**src/rtl/serial_capture_pkg.sv**
```systemverilog
// Shared definitions for the serial capture receiver and its rotate-left source.
// Holds the default word width, the bit-counter width helper and the FSM encoding.
// No ports; imported by the interface and the receiver.
package serial_capture_pkg;

  // Default word width, shared with the parallel-load / rotate-left source.
  localparam int DATA_WIDTH_DEFAULT = 8;

  // Width of a counter that must hold 0 .. width-1.
  function automatic int cnt_width(input int width);
    return (width > 1) ? $clog2(width) : 1;
  endfunction

  // FSM encoding, kept as plain constants for compatibility with older blocks.
  localparam logic [0:0] ST_IDLE  = 1'b0;
  localparam logic [0:0] ST_SHIFT = 1'b1;

endpackage

```
**src/rtl/serial_capture_if.sv**
```systemverilog
// Bundle between a serial source and the serial capture receiver.
// Ports: sin/start flow source->receiver; q/valid/busy/err flow receiver->observer.
// master modport = source/observer side, slave modport = receiver side.
interface serial_capture_if
  import serial_capture_pkg::*;
#(
  parameter int DATA_WIDTH = DATA_WIDTH_DEFAULT
);

  logic                  sin;
  logic                  start;
  logic [DATA_WIDTH-1:0] q;
  logic                  valid;
  logic                  busy;
  logic                  err;

  modport master (
    output sin,
    output start,
    input  q,
    input  valid,
    input  busy,
    input  err
  );

  modport slave (
    input  sin,
    input  start,
    output q,
    output valid,
    output busy,
    output err
  );

endinterface

```
**src/rtl/serial_capture.sv**
```systemverilog
// Serial-in parallel-out receiver: rebuilds an MSB-first word framed by a start strobe.
// Ports: clk, rst (async active-high), bus (slave): sin, start in; q, valid, busy, err out.
// Word completes on the (DATA_WIDTH-1)th edge after start; valid/err are one-cycle pulses.
module serial_capture
  import serial_capture_pkg::*;
#(
  parameter  int DATA_WIDTH = DATA_WIDTH_DEFAULT,
  localparam int CNT_WIDTH  = cnt_width(DATA_WIDTH)
) (
  input  logic            clk,
  input  logic            rst,
  serial_capture_if.slave bus
);

  localparam logic [CNT_WIDTH-1:0] LAST_BIT = CNT_WIDTH'(DATA_WIDTH - 1);

  logic [0:0]            state;
  logic [DATA_WIDTH-1:0] sreg;
  logic [CNT_WIDTH-1:0]  cnt;
  logic [DATA_WIDTH-1:0] q_r;
  logic                  valid_r;
  logic                  err_r;

  // First bit of a frame lands in the LSB; earlier bits are cleared.
  logic [DATA_WIDTH-1:0] first_bit;
  logic [DATA_WIDTH-1:0] shifted;

  assign first_bit = {{(DATA_WIDTH-1){1'b0}}, bus.sin};
  assign shifted   = {sreg[DATA_WIDTH-2:0], bus.sin};

  always_ff @(posedge clk or posedge rst) begin
    if (rst) begin
      state   <= ST_IDLE;
      sreg    <= '0;
      cnt     <= '0;
      q_r     <= '0;
      valid_r <= 1'b0;
      err_r   <= 1'b0;
    end else begin
      valid_r <= 1'b0;
      err_r   <= 1'b0;
      case (state)
        ST_IDLE: begin
          // sin is only looked at when a frame is being accepted.
          if (bus.start) begin
            sreg  <= first_bit;
            cnt   <= CNT_WIDTH'(1);
            state <= ST_SHIFT;
          end
        end
        ST_SHIFT: begin
          if (bus.start) begin
            // A new strobe mid-frame wins: drop the partial word and restart.
            err_r <= 1'b1;
            sreg  <= first_bit;
            cnt   <= CNT_WIDTH'(1);
          end else if (cnt == LAST_BIT) begin
            sreg    <= shifted;
            q_r     <= shifted;
            valid_r <= 1'b1;
            cnt     <= '0;
            state   <= ST_IDLE;
          end else begin
            sreg <= shifted;
            cnt  <= cnt + 1'b1;
          end
        end
        default: begin
          state <= ST_IDLE;
          cnt   <= '0;
        end
      endcase
    end
  end

  assign bus.q     = q_r;
  assign bus.valid = valid_r;
  assign bus.err   = err_r;
  assign bus.busy  = (state == ST_SHIFT);

endmodule

```
**src/flat_wrapper.sv**
```systemverilog
// flat-port wrapper written by rule: the top's interface ports become plain ports
module serial_capture_flat import serial_capture_pkg::*;
#(
  parameter  int DATA_WIDTH = DATA_WIDTH_DEFAULT,
  localparam int CNT_WIDTH  = cnt_width(DATA_WIDTH)
)
  (clk, rst, bus_sin, bus_start, bus_q, bus_valid, bus_busy, bus_err);
  serial_capture_if #(.DATA_WIDTH(DATA_WIDTH)) bus_i ();
  input  logic clk;
  input  logic rst;
  input wire logic [$bits(bus_i.sin)-1:0] bus_sin;
  input wire logic [$bits(bus_i.start)-1:0] bus_start;
  output wire logic [$bits(bus_i.q)-1:0] bus_q;
  output wire logic [$bits(bus_i.valid)-1:0] bus_valid;
  output wire logic [$bits(bus_i.busy)-1:0] bus_busy;
  output wire logic [$bits(bus_i.err)-1:0] bus_err;
  assign bus_i.sin = bus_sin;
  assign bus_i.start = bus_start;
  assign bus_q = bus_i.q;
  assign bus_valid = bus_i.valid;
  assign bus_busy = bus_i.busy;
  assign bus_err = bus_i.err;
  serial_capture #(.DATA_WIDTH(DATA_WIDTH)) u_core (.clk(clk), .rst(rst), .bus(bus_i));
endmodule
```
**config.mk**
```make
export PLATFORM = ihp-sg13g2
export DESIGN_NAME = serial_capture_flat
export DESIGN_NICKNAME = d
export VERILOG_FILES = /design/src/rtl/serial_capture_pkg.sv /design/src/rtl/serial_capture_if.sv /design/src/rtl/serial_capture.sv /design/src/flat_wrapper.sv
export SDC_FILE = /design/constraint.sdc
export NUM_CORES = 1
export LEC_CHECK = 0
export CAP_MARGIN = 20
export CORE_MARGIN = 24
export CORE_UTILIZATION = 36
export CTS_CLUSTER_DIAMETER = 150
export CTS_CLUSTER_SIZE = 8
export DETAILED_ROUTE_END_ITERATION = 12
export DONT_BUFFER_PORTS = 1
export PLACE_DENSITY = 0.59
export SLEW_MARGIN = 20
export SYNTH_ARGS = -nofsm -noshare
export SYNTH_HDL_FRONTEND = slang
export SYNTH_SLANG_ARGS = --single-unit
```
**constraint.sdc**
```tcl
create_clock -name clk -period 2.3 [get_ports clk]
set_input_delay 0.115 -clock clk [delete_from_list [all_inputs] [get_ports clk]]
set_output_delay 0.115 -clock clk [all_outputs]
set_load 0.01 [all_outputs]
```
==> flow_summary.toml, run 1 <==
[outcome]
status = "complete, no violations"

[cts]
root_buffer = "buf_2"
clk-insertion-delay-late_ns = 0.19
cts_tree = "built"
clock_sink_count = 21
cts.path.max_buffers = 2
cts.repair.resized = 0
cts-hold-fix-buffers = 2
htreeDepth = 2
cts_setup_buffers = 0
numCtsBuffers = 5
path_clk_slew_ns = 0.06

[placed_design]
routabilityCongestion = 0.504
place_inst = 69
dp_hpwl_um = 1560
port_buffers = 0

[timing]
rsz0062_at_grt = "no"
max_slew_margin_pct = 92.2
worstMarginPinSlew_ns = 0.194
drv_fanout = 0
final-hold-violation-count = 0
setup_tns_ns = 0
drv_slew = 0
finalCriticalPeriod_ns = 1.03
clock_skew_ns = 0.00270
whs_ns = 0.0475
period_share_pct = 44.8
fmax_ghz = 0.970
final-setup-viol-count = 0

[power]
peakVddDrop_v = 0.00368
leakagePower_nw = 149
power.total_mw = 0.749
power.density_mw_per_mm2 = 456

[global_routing]
grtUsageTotal_pct = 2.72
gr-total-overflow = 0
antenna_found_initial = 0
grt_max_degree = 10
grt_first_pass_wirelength_um = 3500
grt_pass1_vias = 505

[synthesis]
synth_xor_xnor_area_share_pct = 1.91
synth-simple-area-share_pct = 11.1
synth-seq-area-share_pct = 67.7
synth_seq_cells = 21
synthMuxAreaShare_pct = 10.7
yosys_warnings = 1
synth_area_leader_cell = "dfrbpq_1"
netlist_area_mm2 = 0.00152
synth_nets = 70
synthTopCellsByArea = "dfrbpq_1 (68%), mux2_1 (11%), nand2_1 (6.2%)"
synth_comb_area_leader = "simple AND/OR/NAND/NOR gates"
synth_top_area_share_pct = 67.7
avgSynthCellArea_um2 = 23.0
synth_compound_area_share_pct = 5.25
syn-instance-count = 66
yosysUniqueCellTypes = 15

[drt]
vias_per_cell = 6.10
drc_errors = 0
drt_first_pass_iters = 3
wl_metal3_um = 1120
vias = 494
drt_iter0_markers = 23
dr_wl_metal4_um = 9
routed_wl_um = 2320
ant_nets = 0
wl_metal2_um = 1190
wl_per_cell_um = 28.6

[setup_path]
slowest_delay_ns = 0.22
critPathMaxFanout = 7
path_class = "register to register"
slowest_stage = "dfrbpq_1"
cp-end-kind = "register"
r2r_slack_ns = 1.27
crit_chain = "nand3_1 > nor3_2 > buf_1 > mux2_1"
arrival_ns = 1.11
startpoint_type = "register"
worstPathRequired_ns = 2.38

[floorplanning]
initial_core_util_pct = 38.8
coreArea_mm2 = 0.00392
boundaryPins = 15
die_y_um = 113
tapCellCount = 0
fp.dieArea_mm2 = 0.0128
fp.dieW_um = 113
core.rowCount = 16

[cells_and_area]
final_cell_mix = "dfrbpq_1 (21), nand2_1 (13), mux2_1 (9)"
final_common_cell = "dfrbpq_1"
stdcell_count = 81
finish.utilization_pct = 41.9
area_growth_pct = 8.11
fin_nets = 84
fill_cells = 238
drive_above_1_share_pct = 8.64
diodes = 0

[run]
maxCapViolations = 0

[worst_hold_path]
hold_class = "input pin to register"
where the power goes:
| part | internal (mW) | total, mW | switching [mW] |
|---|---|---|---|
| sequential | 0.547 | 0.575 | 0.0278 |
| clock | 0.0473 | 0.125 | 0.0780 |
| combinational | 0.0284 | 0.0487 | 0.0203 |
| total | 0.623 | 0.749 | 0.126 |
kinds of logic after synthesis:
family / after synthesis
xor+xnor: 2
simple gates: 21
compound gates: 8
mux: 9
buf+inv: 5
flops: 21
layer usage:
metal	up-vias	GRT usage, %	part of all wire (%)
Metal5	-	0	0
Metal4	0	0	0.39
Metal3	4	4.72	48
Metal2	226	6.34	51
Metal1	264	-	-
registers in the layout, indices dropped and copies added, names as in the netlist:
signal / count
u_core.bus.q: 8
u_core.sreg: 7
u_core.cnt: 3
u_core.bus.busy: 1
u_core.bus.err: 1
u_core.bus.valid: 1
final cells by class:
type	count	area, um2	area share [%]
repair buffers	10	99.8	6.07
clock buffers	5	45.4	2.76
flip-flops and latches	21	1030	62.6
inverters	2	12.7	0.773
clock inverters	3	16.3	0.993
multi-input cells	40	441	26.8
through the flow:
stage          instance area [um2]  setup WS, ns
2_1_floorplan                 1520          1.52
3_3_place_gp                  1530          1.29
3_5_place_dp                  1530          1.28
4_1_cts                       1620          1.24
5_1_grt                       1640          1.17
6_report                      1640          1.27
synthesized netlist by cell type, drive strengths merged:
master,instances
a21o,2
a21oi,6
and2,1
buf,3
dfrbpq,21
inv,2
mux2,9
nand2,13
nand3,2
nor2,3
nor3,1
or2,1
xor2,2
critical path, delay by kind of cell, from the launching register on:
kind	cells	cell delay [ns]
mux	1	0.21
buf+inv	1	0.22
simple gates	2	0.27
flops	1	0.22
path summary, 6_finish.rpt:
path                                            start                           to  cells after the start
setup reg to reg            u_core.cnt[0]$_DFFE_PP0P_  u_core.bus.q[1]$_DFFE_PP0P_                      4
min in group asynchronous                         rst   u_core.sreg[4]$_DFFE_PP0P_                      1
hold reg to reg            u_core.sreg[6]$_DFFE_PP0P_   u_core.sreg[6]$_DFFE_PP0P_                      2
hold / removal                                bus_sin   u_core.sreg[0]$_DFFE_PP0P_                      1
max in group asynchronous                         rst  u_core.bus.q[2]$_DFFE_PP0P_                      3
setup / recovery            u_core.cnt[0]$_DFFE_PP0P_  u_core.bus.q[1]$_DFFE_PP0P_                      4
Note: power is estimated with default switching activity, not from simulation.
==> run 2: changes to the inputs <==
--- a/config.mk
+++ b/config.mk
@@ -5,6 +5,7 @@
 export SDC_FILE = /design/constraint.sdc
 export NUM_CORES = 1
 export LEC_CHECK = 0
+export ABC_AREA = 1
 export CAP_MARGIN = 20
 export CORE_MARGIN = 24
 export CORE_UTILIZATION = 36
==> constraint.sdc (replaced) <==
create_clock -name clk -period 1.07 [get_ports clk]
set_input_delay 0.0535 -clock clk [delete_from_list [all_inputs] [get_ports clk]]
set_output_delay 0.0535 -clock clk [all_outputs]
set_load 0.01 [all_outputs]
==> run 2 against run 1 <==
  * Cell count increased by 30%
  * Sequential share of layout area is 2.1 points lower
  * Clock power up 110%
  * Count of clock-buffer cells in the layout did not move
  * Synthesized cell count increased by 35%
  * Setup slack got worse by 1.2 ns
  * Global-route usage up 0.14 points
  * Non-clock buffer count is 1 lower
  * Sequential cell count is the same
  * Synthesized area grew 3.3%
  * Wire length down 0.34%
  * Die area is 1.9% higher
  * Critical endpoint is now u_core.bus.q[2]$_DFFE_PP0P_
  * Highest routed layer unchanged
==> flow_summary.toml, run 2 <==
[cells_and_area]
drive_above_1_share_pct = 10.5
diodes = 0
final_cell_mix = "nand2_1 (26), dfrbpq_1 (21), inv_1 (13)"
largest_register_ffs = 8
finish.utilization_pct = 42.8
area_growth_pct = 8.31
fin_nets = 108
final_common_cell = "nand2_1"

[timing]
final-hold-violation-count = 0
fmax_ghz = 1.02
clock_skew_ns = 0.0126
whs_ns = 0.122
finalCriticalPeriod_ns = 0.979
period_share_pct = 91.5
setup_tns_ns = 0
max_slew_margin_pct = 91.5
worstMarginPinSlew_ns = 0.213
final-setup-viol-count = 0
drv_slew = 0
drv_fanout = 0
rsz0062_at_grt = "no"

[floorplanning]
die_y_um = 114
tapCellCount = 0
fp.dieArea_mm2 = 0.0130
boundaryPins = 15
coreArea_mm2 = 0.00398
initial_core_util_pct = 39.5
core.rowCount = 16
fp.dieW_um = 114

[setup_path]
cp_num_cells = 7
r2r_cells = 5
r2r-start = "u_core.cnt[0]$_DFFE_PP0P_"
slowest_stage = "dlygate4sd3_1"
arrival_ns = 1.05
crit_top_cell = "inv_4"
crit_path_end = "u_core.bus.q[2]$_DFFE_PP0P_"
critPathMaxFanout = 8
slowest_delay_ns = 0.44
path_class = "input pin to register"
worstPathRequired_ns = 1.14
r2r_end = "u_core.bus.q[2]$_DFFE_PP0P_"
startpoint_type = "input pin"
worstSetupStartpoint = "bus_start"
r2r_slack_ns = 0.18
cp-end-kind = "register"
path_buf_inv = 4
crit_chain = "dlygate4sd3_1 > inv_4 > nand2_2 > inv_4 > buf_1 > nand3_1 > nand2_1"
critPathTopFamily = "buffers and inverters"

[cts]
cts.repair.resized = 0
clk-insertion-delay-late_ns = 0.19
clock_sink_count = 21
root_buffer = "buf_2"
cts.path.max_buffers = 2
cts_setup_buffers = 0
cts_tree = "built"
htreeDepth = 2
cts-hold-fix-buffers = 2
path_clk_slew_ns = 0.07
numCtsBuffers = 5

[placed_design]
port_buffers = 0
routabilityCongestion = 0.454
dp_hpwl_um = 1810

[drt]
vias = 586
dr_wl_metal4_um = 21
wl_metal2_um = 1260
drt_first_pass_iters = 4
drc_errors = 0
wl_per_cell_um = 22.0
wl_metal3_um = 1030
ant_nets = 0
routed_wl_um = 2310
vias_per_cell = 5.58
drt_iter0_markers = 33

[power]
power.density_mw_per_mm2 = 909
pwr-share-clk_pct = 17.3
p_int_mw = 1.28
leakagePower_nw = 150
swShare_pct = 17.1
combPwrFrac_pct = 5.6
p_sw_mw = 0.265
power_frac_seq_pct = 77.1
peakVddDrop_v = 0.00737

[global_routing]
antenna_found_initial = 0
use_metal4_pct = 0
grtUsageTotal_pct = 2.86
grt_max_degree = 9
gr-usage-metal2_pct = 7.31
busiest_layer = "Metal2"
grt_use_metal3_pct = 4.48
grt_first_pass_wirelength_um = 3900
grt_pass1_vias = 641
gr-total-overflow = 0

[synthesis]
netlist_area_mm2 = 0.00157
yosysUniqueCellTypes = 13
yosys_warnings = 1
synth.most_common_cell = "nand2_1"
synth_top_area_share_pct = 65.5
synth_common_cells = "nand2_1 (26), dfrbpq_1 (21), inv_1 (10)"
synthTopCellsByArea = "dfrbpq_1 (65%), nand2_1 (12%), nand3_1 (5.2%)"
synth_ff_type = "dfrbpq_1"
avgSynthCellArea_um2 = 17.7
syn-instance-count = 89
synth_seq_cells = 21
synth-seq-area-share_pct = 65.5
synth_nets = 93
synth_area_leader_cell = "dfrbpq_1"

[worst_hold_path]
hold_class = "input pin to async pin"

[run]
maxCapViolations = 0

[outcome]
status = "complete, no violations"
==> run 2: cell types whose count changed after synthesis, sizes merged, moves of 6 or more <==
cell / before / now
nand2: 13 / 29
inv: 2 / 12
mux2: 9 / 0
nand3: 2 / 9
o21ai: 0 / 6
==> run 2: worst min path at each step <==
stage               cells after the start  slack (ns)                         to
finish                                  1        0.12  u_core.bus.busy$_DFF_PP0_
global route                            1        0.12  u_core.bus.busy$_DFF_PP0_
CTS                                     1        0.11  u_core.cnt[0]$_DFFE_PP0P_
detailed placement                      2        0.14   u_core.bus.err$_DFF_PP0_
global placement                        2        0.14   u_core.bus.err$_DFF_PP0_
floorplan                               2        0.13   u_core.bus.err$_DFF_PP0_
==> run 2: through the flow <==
| stage | instances | worst slack [ns] | cell area [um2] | total power, mW |
|---|---|---|---|---|
| after floorplan | 89 | 0.308 | 1570 | 1.26 |
| after global placement | 95 | 0.244 | 1610 | 1.29 |
| after detailed placement | 95 | 0.225 | 1610 | 1.30 |
| after CTS | 105 | 0.0941 | 1700 | 1.56 |
| after global routing | 105 | 0.0423 | 1700 | 1.62 |
| final | 105 | 0.0912 | 1700 | 1.55 |
==> run 2: layout make-up <==
cell class	count	area [um2]
inverter	12	76.2
sequential	21	1030
clock buffer	5	45.4
clock inverter	3	16.3
multi-input combinational	55	452
timing repair buffer	9	83.5
fill	242	2280
==> run 2: worst reg2reg max path, stage delays in order (launching register included) <==
cell and delay (ns):
dfrbpq_1 0.24, nand2_2 0.05, nor2b_1 0.12, buf_1 0.18, nand3_1 0.11, nand2_1 0.05
==> run 2: power groups by stage <==
stage	combinational (mW)	clock [mW]	sequential, mW
CTS	0.0875	0.281	1.20
floorplan	0.0633	0	1.20
global placement	0.0790	0	1.21
global route	0.103	0.316	1.20
finish	0.0864	0.268	1.19
detailed placement	0.0812	0	1.22
==> run 2: kinds of logic after synthesis <==
group	count (synthesis)	share of synthesized area [%]
simple gates	45	23.0
buf+inv	13	5.77
compound gates	10	5.77
flops	21	65.5
==> run 2: routing by layer <==
layer   vias to the layer above  share of wire [%]
Metal2                      257                 54
Metal4                        0               0.91
Metal5                        -                  0
Metal3                        4                 45
Metal1                      325                  -
